[src/rtl/phase_countdown_bcd.sv]
// phase_countdown_bcd: per-channel binary-to-BCD countdown display with saturation,
// leading-zero blanking and low-value flashing, one serial double-dabble converter shared by all channels.
module phase_countdown_bcd #(
   parameter int NUM_CH = 2,
   parameter int TIME_W = 8,
   parameter int DIGITS = 2,
   parameter int FLASH_TH = 3,
   parameter int LZ_BLANK = 1,
   localparam int CH_W = NUM_CH > 1 ? $clog2(NUM_CH) : 1
) (
   input  logic                       clk,
   input  logic                       rst,
   input  logic                       in_valid,
   output logic                       in_ready,
   input  logic [CH_W-1:0]            in_ch,
   input  logic [TIME_W-1:0]          in_value,
   input  logic                       in_en,
   input  logic                       flash_tick,
   output logic [NUM_CH*DIGITS*4-1:0] bcd_out,
   output logic [NUM_CH*DIGITS-1:0]   blank_out,
   output logic [NUM_CH-1:0]          ovf_out,
   output logic                       upd_done
);
   localparam int DW = DIGITS * 4;
   localparam int CNT_W = $clog2(TIME_W + 1);
   localparam logic [63:0] MAXV = 64'(10 ** DIGITS - 1);
   typedef enum logic [1:0] {IDLE, SHIFT, COMMIT} state_t;
   state_t state, state_n;
   logic [DW-1:0] bcd_sh, adj, digits;
   logic [TIME_W-1:0] bin_sh, val_q;
   logic [CH_W-1:0] ch_q;
   logic [CNT_W-1:0] cnt;
   logic [NUM_CH-1:0] en_r, lo_r, sel;
   logic en_q, sat, lo, z, flash_phase;
   always_ff @(posedge clk) state <= rst ? IDLE : state_n;
   always_comb begin
      in_ready = state == IDLE;
      state_n = state == IDLE ? (in_valid ? SHIFT : IDLE) :
                state == SHIFT ? (cnt == CNT_W'(TIME_W - 1) ? COMMIT : SHIFT) : IDLE;
   end
   // Values too large for the display lose their top digits in the converter, so they are forced to all nines.
   always_comb begin
      adj = bcd_sh;
      for (int d = 0; d < DIGITS; d++)
         adj[d*4 +: 4] = bcd_sh[d*4 +: 4] >= 4'd5 ? bcd_sh[d*4 +: 4] + 4'd3 : bcd_sh[d*4 +: 4];
      sat = 64'(val_q) > MAXV;
      lo = !sat && val_q != '0 && 64'(val_q) <= 64'(FLASH_TH);
      digits = !en_q ? '0 : sat ? {DIGITS{4'd9}} : bcd_sh;
      for (int c = 0; c < NUM_CH; c++)
         sel[c] = state == COMMIT && ch_q == CH_W'(c);
   end
   always_ff @(posedge clk) begin
      if (rst) begin
         bcd_out <= '0;
         ovf_out <= '0;
         en_r <= '0;
         lo_r <= '0;
         upd_done <= 1'b0;
         cnt <= '0;
         bcd_sh <= '0;
         bin_sh <= '0;
         val_q <= '0;
         ch_q <= '0;
         en_q <= 1'b0;
      end else begin
         upd_done <= |sel;
         if (state == IDLE && in_valid) begin
            ch_q <= in_ch;
            en_q <= in_en;
            val_q <= in_value;
            bin_sh <= in_value;
            bcd_sh <= '0;
            cnt <= '0;
         end
         if (state == SHIFT) begin
            {bcd_sh, bin_sh} <= {adj[DW-2:0], bin_sh, 1'b0};
            cnt <= cnt + 1'b1;
         end
         for (int c = 0; c < NUM_CH; c++)
            if (sel[c]) begin
               bcd_out[c*DW +: DW] <= digits;
               ovf_out[c] <= en_q && sat;
               en_r[c] <= en_q;
               lo_r[c] <= en_q && lo;
            end
      end
   end
   always_ff @(posedge clk) flash_phase <= rst ? 1'b0 : flash_phase ^ flash_tick;
   // z tracks "this digit and every digit above it are zero", scanning from the top digit down.
   always_comb begin
      blank_out = '0;
      z = 1'b0;
      for (int c = 0; c < NUM_CH; c++) begin
         z = 1'b1;
         for (int d = DIGITS - 1; d >= 0; d--) begin
            z = z && bcd_out[(c*DIGITS+d)*4 +: 4] == 4'd0;
            blank_out[c*DIGITS+d] = !en_r[c] || (flash_phase && lo_r[c]) || (LZ_BLANK != 0 && d > 0 && z);
         end
      end
   end
endmodule
[config.mk]
export PLATFORM = asap7
export DESIGN_NAME = phase_countdown_bcd
export DESIGN_NICKNAME = d
export VERILOG_FILES = /design/src/rtl/phase_countdown_bcd.sv
export SDC_FILE = /design/constraint.sdc
export NUM_CORES = 1
export LEC_CHECK = 0
export BUFFER_PORTS_ARGS = -buffer_cell BUFx4_ASAP7_75t_R
export CORE_ASPECT_RATIO = 0.8
export CORE_MARGIN = 3
export CORE_UTILIZATION = 62
export CORNER = BC
export CTS_CLUSTER_DIAMETER = 5
export DETAILED_ROUTE_END_ITERATION = 10
export PLACE_DENSITY_LB_ADDON = 0.2
export SLEW_MARGIN = 30
export SYNTH_ARGS = -nofsm -noshare
export SYNTH_HDL_FRONTEND = slang
export SYNTH_SLANG_ARGS = --single-unit
[constraint.sdc]
# times in ps, capacitances in fF
create_clock -name clk -period 416 [get_ports clk]
set_clock_uncertainty 5 [all_clocks]
set_input_delay 83.2 -clock clk [delete_from_list [all_inputs] [get_ports clk]]
set_output_delay 83.2 -clock clk [all_outputs]
set_load 0.5 [all_outputs]
# After elaboration in Yosys (flattened, before gate mapping)
# Cells that the tools add are included.
# word_totals
in_bits,14
output_inout_bits,24
mem_count,0
ff_bits,56
word_cells,67
mem_bits_ro,0
mem_bits_rw,0
latchBits,0
# classes
n_lt_le_gt_ge,4
n_eq_ne,3
div,0
bitwise,2
reduce_logical,23
muxes,14
shifts,0
n_addsub,3
n_mul,0
# ops
op,n
8-bit 2-to-1 mux,6
4-bit 2-to-1 mux,3
1-bit logical AND,9
"4-bit by 3-bit greater-or-equal comparator with 1-bit output, second input constant",2
"8-bit by 7-bit > comparator with 1-bit output, second input constant",1
"8-bit by 2-bit less-or-equal comparator with 1-bit output, second input constant",1
4-bit logical NOT,2
8-bit nonzero test,1
2-bit 2-to-1 mux,3
"4-bit by 1-bit adder with 4-bit output, second input constant",1
"4-bit by 2-bit adder with 4-bit output, second input constant",1
"4-bit by 3-bit == test with 1-bit output, second input constant",1
1-bit logical OR,4
2-bit OR reduction,2
"3-bit by 2-bit adder with 3-bit output, second input constant",1
1-bit logical NOT,3
3-bit 2-to-1 mux,1
"2-bit by 1-bit == test with 1-bit output, second input constant",1
"2-bit == test, second input constant",1
2-bit logical NOT,1
2-bit nonzero test,1
1-bit 2-to-1 mux,1
1-bit NOT,1
1-bit bitwise XOR,1

# Logic depth before layout (Yosys ltp)
# Gate-level depths: netlist (run 1).
# depth
depth_word,5
depth_mapped,6
ltp_nobuf,4

# Worst setup path before layout (run 1)
# No wires, ideal clock.
# synth_path
kind,input to register
from,input rst
to,register bcd_sh[3]
arrival_ps,168.2
path_slack_ps,227.4
setup_time_ps,15.4
required_ps,395.6
n_path_buf,1
cell_stages,5
path_cell_list,BUFx3 INVx3 AND3x4 AO32x1 AO32x1
# synth_rtl
item,line_no,text
start: declaration,12,"input logic rst,"
end signal: assignment,76,"{bcd_sh, bin_sh} <= {adj[DW-2:0], bin_sh, 1'b0};"
end: declaration,29,"logic [DW-1:0] bcd_sh, adj, digits;"

# Worst setup path after layout (run 1)
# layout_path
from,register state[1]
to,output in_ready
# layout_via
elab_chain_cells,1
# layout_lines
item,line_no,text
start: declaration,28,"state_t state, state_n;"
start signal: assignment,35,always_ff @(posedge clk) state <= rst ? IDLE : state_n;
2-bit logical NOT,37,in_ready = state == IDLE;
end: declaration,14,"output logic in_ready,"
# Every way passes these cells.

==> results of run 1 <==
==> cell type report <==
cell class	instances	area (µm²)
repair buffers	37	3.78
well taps	50	1.46
inverters	41	1.84
fillers	326	16.1
multi-input cells	173	18.1
flip-flops and latches	56	16.3
clock buffers	7	1.04
clock inverters	1	0.0729
==> worst max-delay path, stage by stage, from the launching register on <==
cell                  delay [ps]
DFFHQNx1_ASAP7_75t_R          73
AND2x4_ASAP7_75t_R            30
BUFx4_ASAP7_75t_R             20
==> power breakdown <==
part | total (mW) | internal, mW | switching, mW | leakage (nW)
combinational | 0.0485 | 0.0223 | 0.0262 | 16.8
sequential | 0.218 | 0.211 | 0.00703 | 9.17
clock | 0.134 | 0.0668 | 0.0673 | 0.951
==> placed cells by master (no fill, tap or decap), types with 2 or more instances in the layout <==
| cell type | count |
|---|---|
| BUFx2_ASAP7_75t_R | 5 |
| OR4x2_ASAP7_75t_R | 2 |
| DFFHQNx1_ASAP7_75t_R | 56 |
| AO32x1_ASAP7_75t_R | 7 |
| OA222x2_ASAP7_75t_R | 7 |
| NOR2x1_ASAP7_75t_R | 16 |
| AND3x1_ASAP7_75t_R | 11 |
| OR2x2_ASAP7_75t_R | 5 |
| OA21x2_ASAP7_75t_R | 8 |
| OAI22x1_ASAP7_75t_R | 4 |
| AOI21x1_ASAP7_75t_R | 11 |
| NAND2x1_ASAP7_75t_R | 26 |
| OA211x2_ASAP7_75t_R | 12 |
| AO21x1_ASAP7_75t_R | 14 |
| XNOR2x2_ASAP7_75t_R | 2 |
| OR4x1_ASAP7_75t_R | 5 |
| INVx1_ASAP7_75t_R | 39 |
| BUFx4_ASAP7_75t_R | 37 |
| AND2x2_ASAP7_75t_R | 4 |
| AND4x1_ASAP7_75t_R | 3 |
| INVx3_ASAP7_75t_R | 2 |
| OAI21x1_ASAP7_75t_R | 16 |
| OR3x1_ASAP7_75t_R | 15 |
==> state kept, by name, indices dropped and copies added, names as in the netlist <==
signal	count
bcd_out	16
bcd_sh	8
bin_sh	8
ch_q	1
cnt	4
en_q	1
en_r	2
flash_phase	1
lo_r	2
ovf_out	2
state	2
upd_done	1
val_q	8
==> cells by family (layout without fill, tap and decap cells) <==
| kind of cell | count (synthesis) | in the layout |
|---|---|---|
| buf+inv | 59 | 86 |
| xor+xnor | 2 | 2 |
| compound gates | 80 | 80 |
| simple gates | 91 | 91 |
| flops | 56 | 56 |
==> per-layer routing <==
metal,GRT usage (%),vias to the layer above,part of all wire [%]
M2,10.5,1420,40
M4,1.56,39,8.5
M6,0,0,0
M3,9.16,135,46
M7,0,-,0
M1,-,1038,-
M5,1.36,2,4.5
==> worst max path at each step <==
stage	start	endpoint	slack, ps	depth (start not counted)
floorplan	rst	bcd_sh[3]	227	5
global placement	rst	bcd_sh[7]	164	5
detailed placement	rst	bcd_sh[7]	162	5
CTS	state[1]	in_ready	160	2
global route	state[1]	in_ready	155	2
finish	state[1]	in_ready	160	2
==> impl_metrics.py, run 1 <==
metrics = {
    "synthesis": {
        "synth_comb_area_leader": "compound AO/OA/AOI/OAI gates",
        "synthTopCellsByArea": "DFFHQNx1_ASAP7_75t_R, NAND2x1_ASAP7_75t_R, OAI21x1_ASAP7_75t_R, INVx1_ASAP7_75t_R, NOR2x1_ASAP7_75t_R",
        "synth_top_area_share_pct": 42.9,
        "synth_top_flop_cell": "DFFHQNx1_ASAP7_75t_R",
        "synth-compound-area-share_pct": 24.6,
        "yosys_warnings": 1,
        "synth-simple-area-share_pct": 22.2,
        "syn-mean-instance-area_um2": 0.132,
        "yosys.area_share.adder_pct": 0,
        "synthDominantAreaCellType": "DFFHQNx1_ASAP7_75t_R",
        "ys_seq_area_share_pct": 42.9,
        "yosys.cell_types.count": 31,
        "mappedNetlistNets": 302,
        "synth_top_cells_by_count": "DFFHQNx1_ASAP7_75t_R, INVx1_ASAP7_75t_R, NAND2x1_ASAP7_75t_R",
        "yosysMostFrequentCell": "DFFHQNx1_ASAP7_75t_R",
        "cell_count_after_synthesis": 288,
        "ys_ff_latch": 56,
        "synth.cell_area_um2": 38.0,
        "yosys.area_share.xor_xnor_pct": 0.844,
        "synthArstFlopShare_pct": 0,
    },
    "die": {
        "placementRows": 25,
        "die_w_um": 14.8,
        "design.die.area_um2": 192,
        "placeableCoreArea_um2": 58.7,
        "chipHeight_um": 13.0,
        "io_pins": 38,
        "floorplan.initialDensity_pct": 64.8,
    },
    "sta": {
        "worst-slew-pin-transition_ps": 89.8,
        "report.final.slew_viol_count": 0,
        "setup_tns_ps": 0,
        "unrepaired_setup_endpoints_after_global_routing": "no",
        "final-setup-viol-count": 0,
        "holdWs_ps": 34.8,
        "postLayoutSetupSlackWorst_ps": 160,
        "fmaxAchievable_mhz": 3910,
        "hold_viol": 0,
        "finalCriticalPeriod_ps": 256,
        "min_period_over_period_pct": 61.5,
        "slew-limit-headroom_pct": 71.9,
    },
    "setup_path": {
        "worst_r2r_path_depth": 4,
        "cp.arrival_ps": 168,
        "timing.critical_path.fanout_max": 13,
        "worstPathRequired_ps": 328,
        "worstReg2RegStart": "state[1]",
        "worst-r2r-setup-slack_ps": 214,
        "cp-end-kind": "primary output",
        "worst_setup_path_start_kind": "register",
        "reg2reg_to": "bin_sh[5]",
        "critPathKind": "reg -> out",
    },
    "hold_path": {
        "min-delay-path-class": "reg -> reg",
        "worst_hold_path.endpoint": "bcd_sh[0]",
        "hold_path_depth": 1,
        "hold_path_startpoint": "bin_sh[7]",
    },
    "route": {
        "drt_iter0_drc": 52,
        "drcViolationCount": 0,
        "wl_m3_um": 348,
        "routed_length_per_placed_instance_um": 2.05,
        "m4WireLength_um": 64,
        "postRouteAntennaNets": 0,
        "vias": 2634,
        "dr.pass1.iters": 3,
        "finalWirelength_um": 749,
        "vias_per_cell": 7.22,
        "wirelength_m2_um": 301,
    },
    "clock_tree": {
        "insertion_delay_ps": 44,
        "post_cts.repair.setup_buffers": 0,
        "htree_levels": 2,
        "cts_tree": "built",
        "cts.clk_slew.worst_paths_ps": 37,
        "postCtsResizedCells": 0,
        "cts_hold_repair.buffers": 0,
        "numCtsBuffers": 5,
        "cts-root-buf": "BUFx2_ASAP7_75t_R",
        "clock_sink_count": 56,
        "clock_path_buffers": 2,
    },
    "global_routing": {
        "grt_start_max_net_pins": 37,
        "overflow": 0,
        "via_count_of_the_first_global_routing_pass": 2384,
        "wire_length_of_the_first_global_routing_pass_um": 1160,
        "groute.usage.overall_pct": 4.68,
    },
    "run_status": {
        "status": "finished clean",
    },
    "placed_design": {
        "placedInstanceArea_um2": 41.5,
        "post-place-ws_ps": 162,
        "port-buffer-count": 37,
        "dp_hpwl_um": 552,
        "gpl.final_weighted_congestion": 0.557,
        "placed_cells_incl_taps": 357,
    },
    "power_and_ir_drop": {
        "max-vdd-ir-drop_mv": 3.23,
        "totalPowerFinal_uw": 401,
        "power-per-cell-area_nw_per_um2": 9410,
        "p_leak_nw": 26.9,
    },
    "final_layout": {
        "final_net_count": 328,
        "area.growth.synth_to_final_pct": 12.1,
        "fraction_of_layout_cells_with_a_size_suffix_above_1_pct": 28.9,
        "final_cells": 365,
        "insertedDiodeCount": 0,
        "layout_utilization_pct": 72.6,
        "finish.instance_area_um2": 42.6,
    },
    "run": {
        "drv.max_cap_violation_count": 0,
    },
}
No activity file was read; power rests on OpenSTA's default activity.
==> run 2, diff against run 1 <==
--- a/config.mk
+++ b/config.mk
@@ -8,7 +8,7 @@
 export BUFFER_PORTS_ARGS = -buffer_cell BUFx4_ASAP7_75t_R
 export CORE_ASPECT_RATIO = 0.8
 export CORE_MARGIN = 3
-export CORE_UTILIZATION = 62
+export CORE_UTILIZATION = 58
 export CORNER = BC
 export CTS_CLUSTER_DIAMETER = 5
 export DETAILED_ROUTE_END_ITERATION = 10
==> constraint.sdc (replaced) <==
# times in ps, capacitances in fF
create_clock -name clk -period 240 [get_ports clk]
set_clock_uncertainty 5 [all_clocks]
set_input_delay 48 -clock clk [delete_from_list [all_inputs] [get_ports clk]]
set_output_delay 48 -clock clk [all_outputs]
set_load 0.5 [all_outputs]
==> impl_metrics.py, run 2 (synthesis results as in run 1) <==
metrics = {
    "run_status": {
        "status": "finished clean",
    },
    "final_layout": {
        "area.growth.synth_to_final_pct": 11.6,
        "final_net_count": 330,
        "area_taken_by_multi_input_logic_gates_um2": 18.1,
        "max_reg_flops": 16,
        "fraction_of_layout_cells_with_a_size_suffix_above_1_pct": 29.3,
        "layout_commonest_cell": "DFFHQNx1_ASAP7_75t_R",
        "sequential_cell_area_um2": 16.3,
        "largest_register": "bcd_out",
        "layout_common_cells": "DFFHQNx1_ASAP7_75t_R, INVx1_ASAP7_75t_R, BUFx4_ASAP7_75t_R, NAND2x1_ASAP7_75t_R",
        "insertedDiodeCount": 0,
        "number_of_filler_instances_in_the_final_layout": 315,
    },
    "setup_path": {
        "cp.arrival_ps": 148,
        "worst_path_max_delay_cell": "DFFHQNx1_ASAP7_75t_R",
        "cp_slowest_stage_delay_ps": 58,
        "critPathKind": "reg -> out",
        "timing.critical_path.fanout_max": 6,
        "worstReg2RegStart": "state[0]",
        "reg2reg_to": "bin_sh[0]",
        "worst-r2r-setup-slack_ps": 58,
        "path_buf_inv": 1,
        "worst_r2r_path_depth": 4,
        "cp-end-kind": "primary output",
        "critPathTopFamily": "flip-flops",
        "worstPathRequired_ps": 187,
        "ordered_cell_list_for_the_critical_path": "AND2x4 -> BUFx4",
        "worst_setup_path_start_kind": "register",
    },
    "route": {
        "dr.pass1.iters": 3,
        "finalWirelength_um": 753,
        "wl_m3_um": 343,
        "m4WireLength_um": 50,
        "wirelength_m2_um": 314,
        "drt_iter0_drc": 39,
        "vias": 2617,
        "vias_per_cell": 7.13,
        "drcViolationCount": 0,
        "routed_length_per_placed_instance_um": 2.05,
        "postRouteAntennaNets": 0,
    },
    "sta": {
        "fmaxAchievable_mhz": 4970,
        "final-setup-viol-count": 0,
        "finalCriticalPeriod_ps": 201,
        "slew-limit-headroom_pct": 74.4,
        "report.final.slew_viol_count": 0,
        "setup_tns_ps": 0,
        "hold_viol": 0,
        "worst-slew-pin-transition_ps": 81.9,
        "min_period_over_period_pct": 83.8,
        "unrepaired_setup_endpoints_after_global_routing": "no",
    },
    "die": {
        "placementRows": 25,
        "io_pins": 38,
        "die_w_um": 15.1,
        "floorplan.initialDensity_pct": 62.5,
        "chipHeight_um": 13.2,
        "design.die.area_um2": 199,
        "placeableCoreArea_um2": 60.9,
    },
    "placed_design": {
        "gpl.final_weighted_congestion": 0.549,
        "dp_hpwl_um": 583,
        "port-buffer-count": 37,
    },
    "power_and_ir_drop": {
        "p_sw_share_pct": 26.4,
        "max-vdd-ir-drop_mv": 5.27,
        "p_int_uw": 470,
        "totalPowerFinal_uw": 639,
        "power.switching_uw": 168,
        "p_leak_nw": 26.7,
        "combinationalPowerShare_pct": 13.2,
        "share_seq_of_total_power_pct": 59.3,
        "share_clk_of_total_power_pct": 27.6,
        "power-per-cell-area_nw_per_um2": 15000,
    },
    "clock_tree": {
        "cts-root-buf": "BUFx2_ASAP7_75t_R",
        "cts_tree": "built",
        "insertion_delay_ps": 45,
        "post_cts.repair.setup_buffers": 0,
        "numCtsBuffers": 5,
        "clock_path_buffers": 2,
        "cts.clk_slew.worst_paths_ps": 36,
        "cts_hold_repair.buffers": 0,
        "htree_levels": 2,
        "postCtsResizedCells": 0,
        "clock_sink_count": 56,
    },
    "hold_path": {
        "min-delay-path-class": "in -> reg",
        "hold_path_depth": 2,
        "worst_hold_path.endpoint": "bin_sh[7]",
        "hold_path_startpoint": "rst",
    },
    "run": {
        "drv.max_cap_violation_count": 0,
    },
    "global_routing": {
        "grt_start_max_net_pins": 28,
        "wire_length_of_the_first_global_routing_pass_um": 1180,
        "groute.usage.overall_pct": 4.50,
        "via_count_of_the_first_global_routing_pass": 2350,
        "overflow": 0,
    },
}
run 2: changes by cell type in the layout (fill, tap and decap cells not counted):
cell                previous run  this run
BUFx3_ASAP7_75t_R              0         2
BUFx2_ASAP7_75t_R              5         6
BUFx24_ASAP7_75t_R             1         0
run 2: worst reg2reg max path, stage delays in order (launching register included):
cell and delay (ps):
DFFHQNx1_ASAP7_75t_R 59, INVx2_ASAP7_75t_R 24, NAND2x1_ASAP7_75t_R 44, AND3x1_ASAP7_75t_R 27, OA21x2_ASAP7_75t_R 16
run 2: area by class of cell:
class | count | area share, %
multi-input combinational | 173 | 42.7
sequential | 56 | 38.5
clock inverter | 1 | 0.172
inverter | 41 | 4.33
timing repair buffer | 39 | 9.31
tap | 50 | 3.44
clock buffer | 7 | 1.58
run 2: worst max path at each step:
stage,cells after the start,slack (ps),start,to
after global placement,5,51,rst,bcd_sh[7]
after detailed placement,5,49,rst,bcd_sh[7]
after CTS,2,39,state[0],in_ready
after global routing,2,34,state[0],in_ready
final,2,39,state[0],in_ready
after floorplan,5,81,state[0],bin_sh[0]
run 2: per-stage QoR:
stage | util (%) | hold slack (ps) | instances | setup slack, ps | area [µm²]
after CTS | 69.7 | 19.7 | 367 | 39.3 | 42.4
after global placement | 68.5 | 33.4 | 359 | 51.5 | 41.7
after floorplan | - | 29.3 | 288 | 81.0 | 38.0
after global routing | 69.7 | 19.2 | 367 | 33.5 | 42.4
after detailed placement | 68.5 | 32.9 | 359 | 49.1 | 41.7
final | 69.7 | 20.8 | 367 | 38.9 | 42.4
run 2: power by group through the flow:
| stage | registers (mW) | logic, mW | clock network (mW) |
|---|---|---|---|
| 2_1_floorplan | 0.390 | 0.0779 | 0 |
| 3_3_place_gp | 0.391 | 0.0833 | 0 |
| 3_5_place_dp | 0.392 | 0.0836 | 0 |
| 4_1_cts | 0.378 | 0.0840 | 0.177 |
| 5_1_grt | 0.380 | 0.0881 | 0.186 |
| 6_report | 0.378 | 0.0842 | 0.176 |
run 2: layer usage:
layer  vias up  GRT usage, %  part of all wire (%)
M7           -             0                     0
M6           0             0                     0
M5           6          1.67                   5.8
M4          49          1.27                   6.6
M3         125          8.31                    46
M2        1395          10.6                    42
M1        1042             -                     -
==> run 3, diff against run 2 <==
--- a/config.mk
+++ b/config.mk
@@ -8,7 +8,7 @@
 export BUFFER_PORTS_ARGS = -buffer_cell BUFx4_ASAP7_75t_R
 export CORE_ASPECT_RATIO = 0.8
 export CORE_MARGIN = 3
-export CORE_UTILIZATION = 58
+export CORE_UTILIZATION = 52
 export CORNER = BC
 export CTS_CLUSTER_DIAMETER = 5
 export DETAILED_ROUTE_END_ITERATION = 10
==> constraint.sdc (replaced) <==
# times in ps, capacitances in fF
create_clock -name clk -period 180 [get_ports clk]
set_clock_uncertainty 5 [all_clocks]
set_input_delay 36 -clock clk [delete_from_list [all_inputs] [get_ports clk]]
set_output_delay 36 -clock clk [all_outputs]
set_load 0.5 [all_outputs]
==> impl_metrics.py, run 3 (synthesis results as in run 1) <==
metrics = {
    "final_layout": {
        "number_of_filler_instances_in_the_final_layout": 368,
        "area.growth.synth_to_final_pct": 14.8,
        "fraction_of_layout_cells_with_a_size_suffix_above_1_pct": 32.2,
        "layout_commonest_cell": "DFFHQNx1_ASAP7_75t_R",
        "layout_common_cells": "DFFHQNx1_ASAP7_75t_R, INVx1_ASAP7_75t_R, BUFx4_ASAP7_75t_R, NAND2x1_ASAP7_75t_R",
        "layout_utilization_pct": 63.0,
        "max_reg_flops": 16,
        "largest_register": "bcd_out",
        "insertedDiodeCount": 0,
        "final_net_count": 342,
    },
    "global_routing": {
        "overflow": 0,
        "grt_start_max_net_pins": 19,
        "groute.usage.overall_pct": 4.33,
        "wire_length_of_the_first_global_routing_pass_um": 1210,
        "via_count_of_the_first_global_routing_pass": 2441,
    },
    "sta": {
        "holdWs_ps": 10.5,
        "final-setup-viol-count": 0,
        "unrepaired_setup_endpoints_after_global_routing": "yes",
        "finalCriticalPeriod_ps": 179,
        "slew-limit-headroom_pct": 75.0,
        "worst-slew-pin-transition_ps": 79.9,
        "report.final.slew_viol_count": 0,
        "hold_viol": 0,
        "fmaxAchievable_mhz": 5570,
        "min_period_over_period_pct": 99.7,
    },
    "placed_design": {
        "gpl.final_weighted_congestion": 0.556,
        "port-buffer-count": 37,
        "dp_hpwl_um": 595,
    },
    "power_and_ir_drop": {
        "power-per-cell-area_nw_per_um2": 19000,
        "p_int_uw": 610,
        "max-vdd-ir-drop_mv": 5.90,
        "share_seq_of_total_power_pct": 60.6,
        "combinationalPowerShare_pct": 14.2,
        "p_sw_share_pct": 26.6,
        "p_leak_nw": 28.4,
        "share_clk_of_total_power_pct": 25.2,
        "power.switching_uw": 221,
    },
    "clock_tree": {
        "cts.clk_slew.worst_paths_ps": 36,
        "htree_levels": 2,
        "clock_path_buffers": 2,
        "numCtsBuffers": 5,
        "insertion_delay_ps": 43,
        "clock_sink_count": 56,
        "cts_tree": "built",
        "cts-root-buf": "BUFx2_ASAP7_75t_R",
        "cts_hold_repair.buffers": 0,
    },
    "setup_path": {
        "cp_slowest_stage_delay_ps": 45,
        "critPathKind": "reg -> out",
        "cp-end-kind": "primary output",
        "timing.critical_path.from": "bcd_out[12]",
        "worst-r2r-setup-slack_ps": 11,
        "reg2reg_to": "bcd_out[2]",
        "ordered_cell_list_for_the_critical_path": "AND4x1 -> OR2x2 -> BUFx6f",
        "timing.critical_path.fanout_max": 2,
        "worst_setup_path_start_kind": "register",
        "worstReg2RegStart": "state[1]",
        "worst_path_max_delay_cell": "DFFHQNx1_ASAP7_75t_R",
        "critPathCapture": "blank_out[3]",
        "worstPathRequired_ps": 139,
        "cp.arrival_ps": 138,
        "worst_r2r_path_depth": 4,
    },
    "die": {
        "chipHeight_um": 13.6,
        "die_w_um": 15.6,
        "floorplan.initialDensity_pct": 54.9,
        "io_pins": 38,
        "placeableCoreArea_um2": 69.3,
        "design.die.area_um2": 212,
        "placementRows": 27,
    },
    "route": {
        "drt_iter0_drc": 46,
        "drcViolationCount": 0,
        "vias_per_cell": 6.89,
        "routed_length_per_placed_instance_um": 2.00,
        "dr.pass1.iters": 3,
        "finalWirelength_um": 767,
        "vias": 2639,
        "postRouteAntennaNets": 0,
    },
    "run_status": {
        "status": "finished clean",
    },
    "run": {
        "drv.max_cap_violation_count": 0,
    },
    "hold_path": {
        "min-delay-path-class": "in -> reg",
    },
}
==> run 3: cell types whose count changed in the layout (fill, tap and decap cells not counted), sizes merged <==
| cell | before | now |
|---|---|---|
| BUF | 46 | 59 |
| INV | 42 | 41 |
==> run 3: power by group through the flow <==
stage               sequential [mW]  clock [mW]  combinational (mW)
floorplan                     0.520           0               0.104
global placement              0.521           0               0.118
detailed placement            0.521           0               0.118
CTS                           0.503       0.210               0.118
global route                  0.505       0.221               0.124
finish                        0.503       0.209               0.118
==> run 3: layout make-up <==
type                       count  area [µm²]  share of cell area (%)
clock buffer                   8       0.627                    1.44
timing repair buffer          51        5.15                    11.8
inverter                      41        1.84                    4.21
sequential                    56        16.3                    37.4
tap                           54        1.57                    3.61
multi-input combinational    173        18.1                    41.5
==> run 3: repair_timing <==
item | in CTS | in global routing
setup endpoints to repair | 3 | 2
pin swaps | 3 | 2
gates cloned | 0 | 0
setup buffers | 6 | 0
gates resized for setup | 3 | 2
==> run 3: routing by layer <==
metal	track usage, %	wire length [µm]	vias to the layer above
M1	-	-	1066
M2	10.6	337	1399
M3	7.74	340	144
M4	1.26	52	30
M5	1.33	37	0
M6	0	0	0
M7	0	0	-
==> run 3: metrics by stage <==
stage / instances / setup TNS (ps) / power [mW] / setup WS [ps] / instance area, µm²
after floorplan: 288 / 0 / 0.623 / 21.0 / 38.0
after global placement: 369 / 0 / 0.639 / 14.6 / 42.4
after detailed placement: 369 / 0 / 0.639 / 15.0 / 42.4
after CTS: 383 / 0 / 0.831 / 0.354 / 43.6
after global routing: 383 / -8.45 / 0.849 / -4.81 / 43.7
final: 383 / 0 / 0.831 / 0.622 / 43.7
==> run 3: worst min-delay path by stage <==
stage	endpoint	startpoint	slack [ps]	cells after the start
floorplan	bcd_sh[0]	bin_sh[7]	29	1
global route	val_q[3]	in_value[3]	9	2
detailed placement	bcd_sh[0]	bin_sh[7]	33	1
global placement	bcd_sh[0]	bin_sh[7]	32	1
finish	en_q	in_en	11	2
CTS	en_q	in_en	11	2
==> run 3: critical path, delay by kind of cell (launching register included) <==
family                 cells  cell delay (ps)
buffers and inverters      1               11
AND/OR/NAND/NOR            2               40
flip-flops                 1               45
